==> config.mk <==
export PLATFORM = asap7
export DESIGN_NAME = bus_time_serializer
export DESIGN_NICKNAME = d
export VERILOG_FILES = /design/src/rtl/bus_time_serializer_pkg.sv /design/src/rtl/mux_nto1.sv /design/src/rtl/bus_time_serializer.sv
export SDC_FILE = /design/constraint.sdc
export NUM_CORES = 1
export LEC_CHECK = 0
export BUFFER_PORTS_ARGS = -buffer_cell BUFx3_ASAP7_75t_R
export CAP_MARGIN = 40
export CORE_MARGIN = 1
export CORE_UTILIZATION = 40
export CORNER = WC
export CTS_CLUSTER_DIAMETER = 8
export DETAILED_ROUTE_END_ITERATION = 10
export MAX_ROUTING_LAYER = M5
export PLACE_DENSITY_LB_ADDON = 0.05
export SETUP_SLACK_MARGIN = 15.0
export SYNTH_ARGS = -nofsm -noshare
export SYNTH_HDL_FRONTEND = slang
export SYNTH_SLANG_ARGS = --single-unit
==> constraint.sdc <==
# times in ps, capacitances in fF
create_clock -name aclk -period 425 [get_ports aclk]
set_input_delay 42.5 -clock aclk [delete_from_list [all_inputs] [get_ports aclk]]
set_output_delay 42.5 -clock aclk [all_outputs]
set_load 3 [all_outputs]
==> src/rtl/bus_time_serializer_pkg.sv <==
// ============================================================================
// Module  : bus_time_serializer_pkg
// Brief   : Shared types and helpers for the bus-to-time-serial multiplexer.
// Revision: 1.0 - initial release
// ============================================================================
`default_nettype none

package bus_time_serializer_pkg;

  typedef enum logic [1:0] {
    MODE_RISE  = 2'b00,
    MODE_FALL  = 2'b01,
    MODE_PULSE = 2'b10,
    MODE_RSVD  = 2'b11
  } mode_e;

  // A 1-input or 2-input mux still needs a 1-bit select.
  function automatic int idx_width(input int n);
    int w;
    w = $clog2(n);
    return (w < 1) ? 1 : w;
  endfunction

endpackage

`default_nettype wire

==> src/rtl/mux_nto1.sv <==
// ============================================================================
// Module  : mux_nto1
// Brief   : NUM_INPUTS-to-1 combinational word mux; out-of-range select -> 0.
// Revision: 1.0 - initial release
// ============================================================================
`default_nettype none

module mux_nto1 #(
  parameter int NUM_INPUTS = 16,
  parameter int BUS_WIDTH  = 8,
  parameter int SEL_W      = 4
) (
  input  logic [NUM_INPUTS*BUS_WIDTH-1:0] din,
  input  logic [SEL_W-1:0]                sel,
  output logic [BUS_WIDTH-1:0]            dout
);

  always_comb begin
    dout = '0;
    for (int i = 0; i < NUM_INPUTS; i++) begin
      if (sel == SEL_W'(i)) begin
        dout = din[i*BUS_WIDTH +: BUS_WIDTH];
      end
    end
  end

endmodule

`default_nettype wire

==> src/rtl/bus_time_serializer.sv <==
// ============================================================================
// Module  : bus_time_serializer
// Brief   : Serialises NUM_INPUTS parallel words onto one bus, paced by
//           select_line, with a run-time transition mode latched per gamma
//           cycle. Optional macro BUS_TIME_SERIALIZER_SNAPSHOT_EN freezes the
//           source words on gamma_start.
// Revision: 1.0 - initial release
// ============================================================================
`default_nettype none

module bus_time_serializer
  import bus_time_serializer_pkg::*;
#(
  parameter int GAMMA_CYCLE_WIDTH = 16,
  parameter int NUM_INPUTS        = GAMMA_CYCLE_WIDTH,
  parameter int BUS_WIDTH         = 8,
  parameter int IDX_W             = idx_width(NUM_INPUTS)
) (
  input  logic                            aclk,
  input  logic                            grst,
  input  logic [NUM_INPUTS*BUS_WIDTH-1:0] inputs,
  input  logic                            select_line,
  input  logic                            gamma_start,
  input  logic [1:0]                      mode,
  output logic [BUS_WIDTH-1:0]            y,
  output logic                            y_valid,
  output logic [IDX_W-1:0]                chan_idx,
  output logic                            wrapped
);

  localparam logic [IDX_W-1:0] LAST_IDX = IDX_W'(NUM_INPUTS - 1);

  logic [IDX_W-1:0]                idx;
  logic                            sel_q;
  mode_e                           mode_q;
  logic                            valid_raw;
  logic                            advance;
  logic [BUS_WIDTH-1:0]            mux_out;
  logic [NUM_INPUTS*BUS_WIDTH-1:0] mux_src;

`ifdef BUS_TIME_SERIALIZER_SNAPSHOT_EN
  logic [NUM_INPUTS*BUS_WIDTH-1:0] snap;

  always_ff @(posedge aclk) begin
    if (grst) begin
      snap <= '0;
    end else if (gamma_start) begin
      snap <= inputs;
    end
  end

  assign mux_src = snap;
`else
  assign mux_src = inputs;
`endif

  always_comb begin
    valid_raw = 1'b0;
    advance   = 1'b0;
    case (mode_q)
      MODE_RISE: begin
        valid_raw = select_line;
        advance   = !select_line;
      end
      MODE_FALL: begin
        valid_raw = !select_line;
        advance   = select_line;
      end
      MODE_PULSE: begin
        valid_raw = select_line;
        advance   = sel_q && !select_line;
      end
      default: begin
        valid_raw = 1'b0;
        advance   = 1'b0;
      end
    endcase
  end

  // Gamma restart outranks an advance; sel_q keeps tracking regardless.
  always_ff @(posedge aclk) begin
    if (grst) begin
      idx     <= '0;
      sel_q   <= 1'b0;
      mode_q  <= MODE_RISE;
      wrapped <= 1'b0;
    end else begin
      sel_q <= select_line;
      if (gamma_start) begin
        idx     <= '0;
        wrapped <= 1'b0;
        mode_q  <= mode_e'(mode);
      end else if (advance) begin
        if (idx == LAST_IDX) begin
          idx     <= '0;
          wrapped <= 1'b1;
        end else begin
          idx <= idx + 1'b1;
        end
      end
    end
  end

  mux_nto1 #(
    .NUM_INPUTS (NUM_INPUTS),
    .BUS_WIDTH  (BUS_WIDTH),
    .SEL_W      (IDX_W)
  ) u_mux (
    .din  (mux_src),
    .sel  (idx),
    .dout (mux_out)
  );

  assign y_valid  = valid_raw && !grst;
  assign y        = y_valid ? mux_out : '0;
  assign chan_idx = idx;

endmodule

`default_nettype wire

==> results of run 1 <==
## cell families (layout without fill, tap and decap cells)
group	after synthesis	in the layout	synth area share (%)
simple gates	90	90	30.1
compound gates	122	122	49.1
flops	8	8	8.62
xor+xnor	3	3	1.78
buf+inv	36	219	10.4
## state kept, by name, indices dropped and copies added, names as in the netlist
name,count
chan_idx,4
mode_q,2
sel_q,1
wrapped,1
## what timing repair did
item                                    in CTS  in global routing
gates resized for setup                     16                 15
pin swaps                                   17                 11
endpoints found under the setup margin       8                  8
setup buffers                                6                  1
gates cloned                                 2                  0
hold buffers                                 0                  0
## cell usage in the layout, fill, tap and decap left out, types with 8 or more instances in the layout
cell type	n
BUFx3	149
OA21x2	44
BUFx2	42
AND3x1	35
AO21x1	32
BUFx6f	17
AND2x2	16
OA211x2	14
AO32x1	13
OR3x1	12
NAND2x1	8
## final cells by class
type	instances	share of cell area, %
clock buffer	4	0.640
inverter	10	1.15
multi-input combinational	215	48.8
sequential	8	5.18
tap	60	3.84
timing repair buffer	205	40.4
## metrics by stage
step,TNS [ps],area [um^2],hold slack [ps]
after floorplan,-94.5,27.2,36.3
after global placement,-364,43.5,68.6
after detailed placement,-381,43.5,68.7
after CTS,-863,45.0,3.36
after global routing,-948,45.6,0.461
final,-863,45.6,4.77
## worst max-delay path by stage
stage / start / to
2_1_floorplan: chan_idx[1]$_SDFFE_PP0P_ / y[2]
3_3_place_gp: chan_idx[0]$_SDFFE_PP0P_ / y[3]
3_5_place_dp: chan_idx[0]$_SDFFE_PP0P_ / y[3]
4_1_cts: chan_idx[1]$_SDFFE_PP0P_ / y[5]
5_1_grt: chan_idx[0]$_SDFFE_PP0P_ / y[2]
6_report: chan_idx[0]$_SDFFE_PP0P_ / y[2]
## report_power, final
part / switching [mW] / total, mW / internal (mW)
Combinational: 0.0198 / 0.0624 / 0.0419
Clock: 0.00616 / 0.0135 / 0.00737
Sequential: 0.000922 / 0.0193 / 0.0184
## per-layer routing
metal	track usage, %	share of wire (%)	wire length, um
M2	27.1	34	354
M3	22.3	43	440
M4	2.60	14	147
M5	5.50	8.7	90
M6	-	0	0
M7	-	0	0
## worst max-delay path: stages, from the launching register on
cell and delay, ps:
DFFHQNx2 128, BUFx6f 49, AND4x2 36, AO32x1 45, OR5x1 77, OA21x2 42, OA21x2 38, BUFx6f 28
==> results.md, run 1 <==
* Status: complete, but fails checks
* Failing checks: negative setup slack
* Top post-synthesis cells by area: OA21x2 17%, AND3x1 11%, AO21x1 10%
* HP Class: in -> reg
* Leakage at 767 nW
* N_diodes at 0
* Commonest cells in the synthesized netlist: 44 x OA21x2, 35 x AND3x1, 32 x AO21x1
* First-pass GRT wire length at approximately 1.6 mm
* Tcrit/Tclk final at 127%
* Post-DP HPWL at 869 um
* Worst Hold Depth at 2
* Distinct cell type count after synthesis at 32
* Unrepaired setup endpoints after global routing: yes
* Worst-Margin Slew at 86.7 ps
* Syn Nets at 393
* Final cell count without fillers at 502
* Initial Utilization at 41.0%
* Vias/cell at about 7.1
* Dpl ws at -60.8 ps
* Worst R2R End: wrapped$_SDFFE_PP0P_
* CP max FO at 8
* Synth area leader: OA21x2
* Number of global-route vias before repair at 3,494
* Syn Inst Count at 259
* Hold Path End: wrapped$_SDFFE_PP0P_
* Router iterations before antenna repair at 4
* Top-count cell post-synth: OA21x2
* Critical Path AT at 499 ps
* CTS Root Buffer Type: BUFx2
* Layout cell share with drive strength beyond 1 at 70.1%
* Multi-input logic area at 22.2 um^2
* Power Density at 2090 nW/um^2
* Register area at 2.36 um^2
* Syn_area_per_cell at around 0.10 um^2
* I/O pin total at 148
* FF+latch count, synth at 8
* Fmax at 1.85 GHz
* Sequential-to-total area share from yosys stat at under 10%
* Mapped Area at between 20 and 30 um^2
* Core Util, Final at 69.0%
* Setup ws final at -117 ps
* Final hold violations at 0
* Power Total at 95.2 uW
* CTS tree: built
* Critical path endpoint category: output pin
* Average wire per standard cell at 2.05 um
* Skew-Pair Late Insertion Delay at 57 ps
* GRT Overall Usage at 15.3%
* Core area at 66.0 um^2
* Peak VDD IR at around 0.54 mV
* Fill cells at slightly above 400
* Yosys Warn Count at 1
* Clock sink count at 8
* DP Cell Count at 489
* Reg2reg start: chan_idx[0]$_SDFFE_PP0P_
* MaxCap Viol Count at 0
* Clock transition at path regs at between 20 and 30 ps
* Crit path time final at ~540 ps
* Most common flop cell mapped by yosys: DFFHQNx1
* Area Overhead vs Synth at 68.4%
* H-tree depth at 1
* Nets@finish at a little under 600
* CP Launch Type: flip-flop
* Layout Skew at 4.20 ps
* CTS max path bufs at 2
* Num CTS Buffers at 3
* Ys async rst share at 0%
* Die Span X at 10.2 um
* Worst r2r path cells at 7
* GRT overflow at 0
* Initial DRC count at 101
* Worst slew margin at 72.9%
* DRC viols at 0
* Final Max Slew Viols at 0
* PortBufs at 147
* Largest net degree at the start of global routing at 16
* Final setup vio count at 8
* Total wire length at between 1 and 1.5 mm
* Min-delay src: grst
* Kind of critical path: reg -> out
* WP data required at 383 ps
* Vias at 3,547
* Die Ht at just over 10 um
* Final ANT Viol Nets at 0
* RePlAce Congestion at 0.663
* Synth top area share at between 10% and 20%
* Rows at 30
* Die ar. at 105 um^2
* Flop2flop setup slack at 29 ps
Power figures use the tool's default switching activity.
==> run 2, diff against run 1 <==
==> constraint.sdc (replaced) <==
# times in ps, capacitances in fF
create_clock -name aclk -period 425 [get_ports aclk]
set_input_delay 42.5 -clock aclk [delete_from_list [all_inputs] [get_ports aclk]]
set_output_delay 42.5 -clock aclk [all_outputs]
set_load 1 [all_outputs]
==> run 2 against run 1 <==
Net effect:
- the flow still finishes with violations (negative setup slack)
- first-iteration DRC count fell by 20%
- cell area fell by 2.6%
- die area unchanged
- clock skew about the same
- setup slack improved by 14 ps
- total power is 4.1% lower
- largest power group unchanged
- highest routed layer unchanged
==> results.md, run 2 (synthesis results as in run 1) <==
* GRT overflow at 0
* Crit path time final at 528 ps
* GRT Overall Usage at 15.2%
* Post-DP HPWL at 871 um
* Final cell count without fillers at between 400 and 500
* Combinational share of power at approximately 64%
* Worst r2r path cells at 7
* Initial DRC count at just over 80
* Vias/cell at 7.06
* Clock network power share at roughly 15%
* Sw power at 25.3 uW
* Peak VDD IR at roughly 0.66 mV
* Die ar. at 105 um^2
* Most common cell after layout, fill and taps aside: BUFx3
* CTS tree: built
* Power Total at approximately 90 uW
* First-pass GRT wire length at 1.56 mm
* Initial Utilization at 41.0%
* Layout Skew at approximately 4.2 ps
* Worst Hold Depth at 2
* Max FFs per register at 4
* Clock sink count at 8
* Die Ht at 10.2 um
* Final hold violations at 0
* Tcrit/Tclk final at 124%
* Fmax at around 1.9 GHz
* DRC viols at 0
* Design internal power at 65.4 uW
* Failing checks: negative setup slack
* CTS max path bufs at 2
* Critical Path AT at 486 ps
* Total wire length at 1.03 mm
* Skew-Pair Late Insertion Delay at 56 ps
* Clock transition at path regs at 27 ps
* CTS Root Buffer Type: BUFx2
* Die Span X at 10.2 um
* Register share of total power at 21.0%
* Setup ws final at -103 ps
* Final ANT Viol Nets at 0
* RePlAce Congestion at about 0.7
* Layout cell share with drive strength beyond 1 at a little under 70%
* Largest net degree at the start of global routing at 16
* Power Density at around 2100 nW/um^2
* WP data required at 383 ps
* Status: complete, but fails checks
* Worst-Margin Slew at 80.1 ps
* PortBufs at roughly 150
* CP max FO at 8
* Final Max Slew Viols at 0
* Kind of critical path: reg -> out
* HP Class: in -> reg
* Rows at 30
* Vias at ~3,500
* Worst slew margin at 75.0%
* MaxCap Viol Count at 0
* Router iterations before antenna repair at 4
* Num CTS Buffers at 3
* I/O pin total at 148
* DP Cell Count at 482
* Average wire per standard cell at 2.08 um
* Nets@finish at 569
* N_diodes at 0
* Number of global-route vias before repair at between 3,000 and 4,000
* Core area at 66.0 um^2
* Leakage at 730 nW
* Unrepaired setup endpoints after global routing: yes
* CP Launch Type: flip-flop
* Area Overhead vs Synth at 64.0%
* Final setup vio count at 8
* H-tree depth at 1
* Net Sw Frac at 27.6%
* Most frequent cells in the layout: 159 x BUFx3, 44 x OA21x2, 35 x AND3x1, 32 x AO21x1, 31 x BUFx2
* Critical path endpoint category: output pin
run 2: changes by cell type in the layout (fill, tap and decap cells not counted), sizes merged:
cell | previous run | this run
AND2 | 22 | 23
BUF | 209 | 200
run 2: worst paths after layout:
kind | start | slack, ps | endpoint
max | chan_idx[1]$_SDFFE_PP0P_ | -103 | y[2]
min | grst | 5 | wrapped$_SDFFE_PP0P_
max reg2reg | chan_idx[0]$_SDFFE_PP0P_ | 44 | wrapped$_SDFFE_PP0P_
min reg2reg | wrapped$_SDFFE_PP0P_ | 86 | wrapped$_SDFFE_PP0P_
run 2: what timing repair did:
action | 4_1_cts | 5_1_grt
hold buffers | 0 | 0
resized for setup | 14 | 5
pin swaps | 13 | 0
setup endpoints to repair | 8 | 8
gates cloned | 2 | 0
setup buffers | 5 | 1
run 2: layout make-up:
| class | instances | area (um^2) |
|---|---|---|
| clock buffer | 4 | 0.292 |
| fill | 431 | 21.7 |
| inverter | 10 | 0.525 |
| multi-input combinational | 216 | 22.1 |
| sequential | 8 | 2.36 |
| tap | 60 | 1.75 |
| timing repair buffer | 196 | 17.3 |
run 2: worst max-delay path: stages (launching register included):
cell,delay (ps)
DFFHQNx2,107
BUFx6f,44
AND2x4,32
AO21x1,32
AO32x1,44
OR5x1,67
OA21x2,39
OA21x2,36
BUFx3,27
run 2: routing by layer:
layer,share of wire (%),track usage [%],wire [um]
M7,0,-,0
M6,0,-,0
M5,8.0,4.59,82
M4,14,3.08,148
M3,43,22.7,442
M2,34,26.5,354
run 2: per-stage QoR:
step           worst slack, ps  hold WS, ps  util (%)  TNS (ps)  instance area [um^2]
2_1_floorplan            -9.05         36.3         -     -42.3                  27.2
3_3_place_gp             -49.7         68.9      64.9      -340                  42.9
3_5_place_dp             -54.1         69.1      64.9      -376                  42.9
4_1_cts                   -101         4.36      66.9      -776                  44.2
5_1_grt                   -114         4.04      67.2      -867                  44.4
6_report                  -103         4.75      67.2      -788                  44.4
run 2: power by group through the flow:
stage / registers [mW] / clock network, mW / logic [mW]
after global routing: 0.0192 / 0.0145 / 0.0608
after global placement: 0.0197 / 0 / 0.0553
final: 0.0192 / 0.0136 / 0.0586
after floorplan: 0.0193 / 0 / 0.0284
after CTS: 0.0192 / 0.0137 / 0.0581
after detailed placement: 0.0197 / 0 / 0.0555
==> run 3, diff against run 2 <==
--- a/config.mk
+++ b/config.mk
@@ -7,13 +7,14 @@
 export LEC_CHECK = 0
 export BUFFER_PORTS_ARGS = -buffer_cell BUFx3_ASAP7_75t_R
 export CAP_MARGIN = 40
-export CORE_MARGIN = 1
+export CORE_MARGIN = 1.2
 export CORE_UTILIZATION = 40
 export CORNER = WC
 export CTS_CLUSTER_DIAMETER = 8
 export DETAILED_ROUTE_END_ITERATION = 10
 export MAX_ROUTING_LAYER = M5
 export PLACE_DENSITY_LB_ADDON = 0.05
+export RECOVER_POWER = 25
 export SETUP_SLACK_MARGIN = 15.0
 export SYNTH_ARGS = -nofsm -noshare
 export SYNTH_HDL_FRONTEND = slang
==> run 3 against run 2 <==
Net effect:
- the flow still finishes with violations (negative setup slack)
- routed wire length is 2.0% higher
- fmax is 0.31% higher
- count of clock-buffer cells in the layout stayed put
- clock power hardly changed
- combinational power hardly changed
- hold slack better by 16 ps
- clock skew is 1.7 ps higher
- critical endpoint unchanged
==> results.md, run 3 (synthesis results as in run 1) <==
* Status: complete, but fails checks
* Failing checks: negative setup slack
* GRT Overall Usage at 14.1%
* N_diodes at 0
* First-pass GRT wire length at between 1.5 and 2 mm
* Die Ht at 10.6 um
* Layout Skew at approximately 6 ps
* Num CTS Buffers at 3
* Crit path time final at 526 ps
* Total wire length at 1.05 mm
* Critical Path Most Common Cell: OA21x2
* Peak VDD IR at 0.567 mV
* Fill cells at 397
* Power Total at 90.8 uW
* CTS Root Buffer Type: BUFx2
* CTS tree: built
* Area Overhead vs Synth at 64.9%
* Most frequent cells in the layout: 153 x BUFx3, 44 x OA21x2, 38 x BUFx2, 35 x AND3x1, 32 x AO21x1
* DR WL M4 at 136 um
* H-tree depth at 1
* Setup_tns at -753 ps
* Clock sink count at 8
* M2 GRT Util at 25.1%
* Die ar. at 113 um^2
* GRT overflow at 0
* M3 wire len at 438 um
* Worst path cell trace: BUFx6f -> AND2x4 -> AO21x1 -> AO32x1 -> OR5x1 -> OA21x2 -> OA21x2 -> BUFx3
* CP max FO at 8
* Final setup vio count at 8
* Post-DP HPWL at 906 um
* MaxCap Viol Count at 0
* CP Launch Type: flip-flop
* M2 Wirelength at a little under 400 um
* Fmax at 1.90 GHz
* Core Util, Final at 69.9%
* Layout cell share with drive strength beyond 1 at 69.3%
* CTS max path bufs at 2
* Initial DRC count at 94
* Router iterations before antenna repair at 3
* Worst-Margin Slew at 73.7 ps
* Tcrit/Tclk final at 124%
* Worst slew margin at 77.0%
* Max stage delay on crit path at 100 ps
* WP data required at 383 ps
* Busiest grt layer: M2
* Final hold violations at 0
* Final Max Slew Viols at 0
* I/O pin total at 148
* Final ANT Viol Nets at 0
* Rows at 29
* GR Util M4 at 2.78%
* Power Density at 2040 nW/um^2
* WP buf/inv at 2
* Grt M3 use at 19.8%
* Critical Path AT at just under 500 ps
* DRC viols at 0
* Average wire per standard cell at roughly 2.1 um
* Core area at 63.8 um^2
* Setup ws final at -101 ps
* RePlAce Congestion at about 0.68
* Largest net degree at the start of global routing at 16
* HP Class: in -> reg
* Nets@finish at between 500 and 600
* Max FFs per register at 4
* Most common cell after layout, fill and taps aside: BUFx3
* Number of global-route vias before repair at around 3,400
* Cell family with most CP delay: compound AO/OA/AOI/OAI gates
* Skew-Pair Late Insertion Delay at 57 ps
* Initial Utilization at a little over two fifths
* Slowest-stage cell, CP: DFFHQNx2
* Unrepaired setup endpoints after global routing: yes
* Clock transition at path regs at between 20 and 30 ps
* Critical path endpoint category: output pin
* PortBufs at ~150
* Leakage at 738 nW
* Vias at ~3,500
* Vias/cell at 7.11
* Kind of critical path: reg -> out
* Die Span X at 10.6 um
run 3: changes by cell type in the layout (fill, tap and decap cells not counted), moves of 2 or more:
cell    previous run  this run
BUFx2             31        38
BUFx4f             1         6
BUFx3            159       153
AND2x2            20        17
BUFx6f             9         7
AND2x4             3         5
run 3: repair_timing:
| item | 4_1_cts | 5_1_grt |
|---|---|---|
| gates resized for setup | 13 | 10 |
| hold endpoints to repair | 0 | 1 |
| setup buffers | 2 | 0 |
| hold buffers | 0 | 2 |
| pin swaps | 5 | 3 |
| endpoints found under the setup margin | 8 | 8 |
run 3: layout make-up:
cell class	count	area, um^2	share of cell area, %
Multi-Input combinational cell	215	22.1	49.6
Timing Repair Buffer	200	17.6	39.4
Sequential cell	8	2.36	5.29
Tap cell	58	1.69	3.79
Inverter	10	0.554	1.24
Clock buffer	4	0.292	0.653
run 3: through the flow:
| stage | std cells | hold WS, ps | area [um^2] | worst slack (ps) |
|---|---|---|---|---|
| after global placement | 487 | 68.5 | 43.3 | -59.6 |
| after detailed placement | 487 | 68.5 | 43.3 | -68.0 |
| after floorplan | 259 | 36.3 | 27.2 | -9.05 |
| after global routing | 495 | 18.2 | 44.6 | -112 |
| final | 495 | 21.0 | 44.6 | -101 |
| after CTS | 493 | 1.93 | 44.3 | -101 |
run 3: path summary, 6_finish.rpt:
| check | to | slack (ps) | start | cells after the start |
|---|---|---|---|---|
| min | sel_q$_SDFF_PP0_ | 21 | select_line | 2 |
| max reg2reg | wrapped$_SDFFE_PP0P_ | 37 | chan_idx[0]$_SDFFE_PP0P_ | 8 |
| max | y[2] | -101 | chan_idx[1]$_SDFFE_PP0P_ | 8 |
| min reg2reg | wrapped$_SDFFE_PP0P_ | 113 | wrapped$_SDFFE_PP0P_ | 2 |
run 3: routing by layer:
metal	up-vias	share of wire, %
M7	-	0
M6	0	0
M5	0	8.3
M4	79	13
M3	334	42
M2	1755	37
M1	1351	-
run 3: report_power, final:
group	internal (mW)	switching, mW	total, mW
clock	0.00737	0.00622	0.0136
combinational	0.0392	0.0184	0.0583
sequential	0.0184	0.000547	0.0189
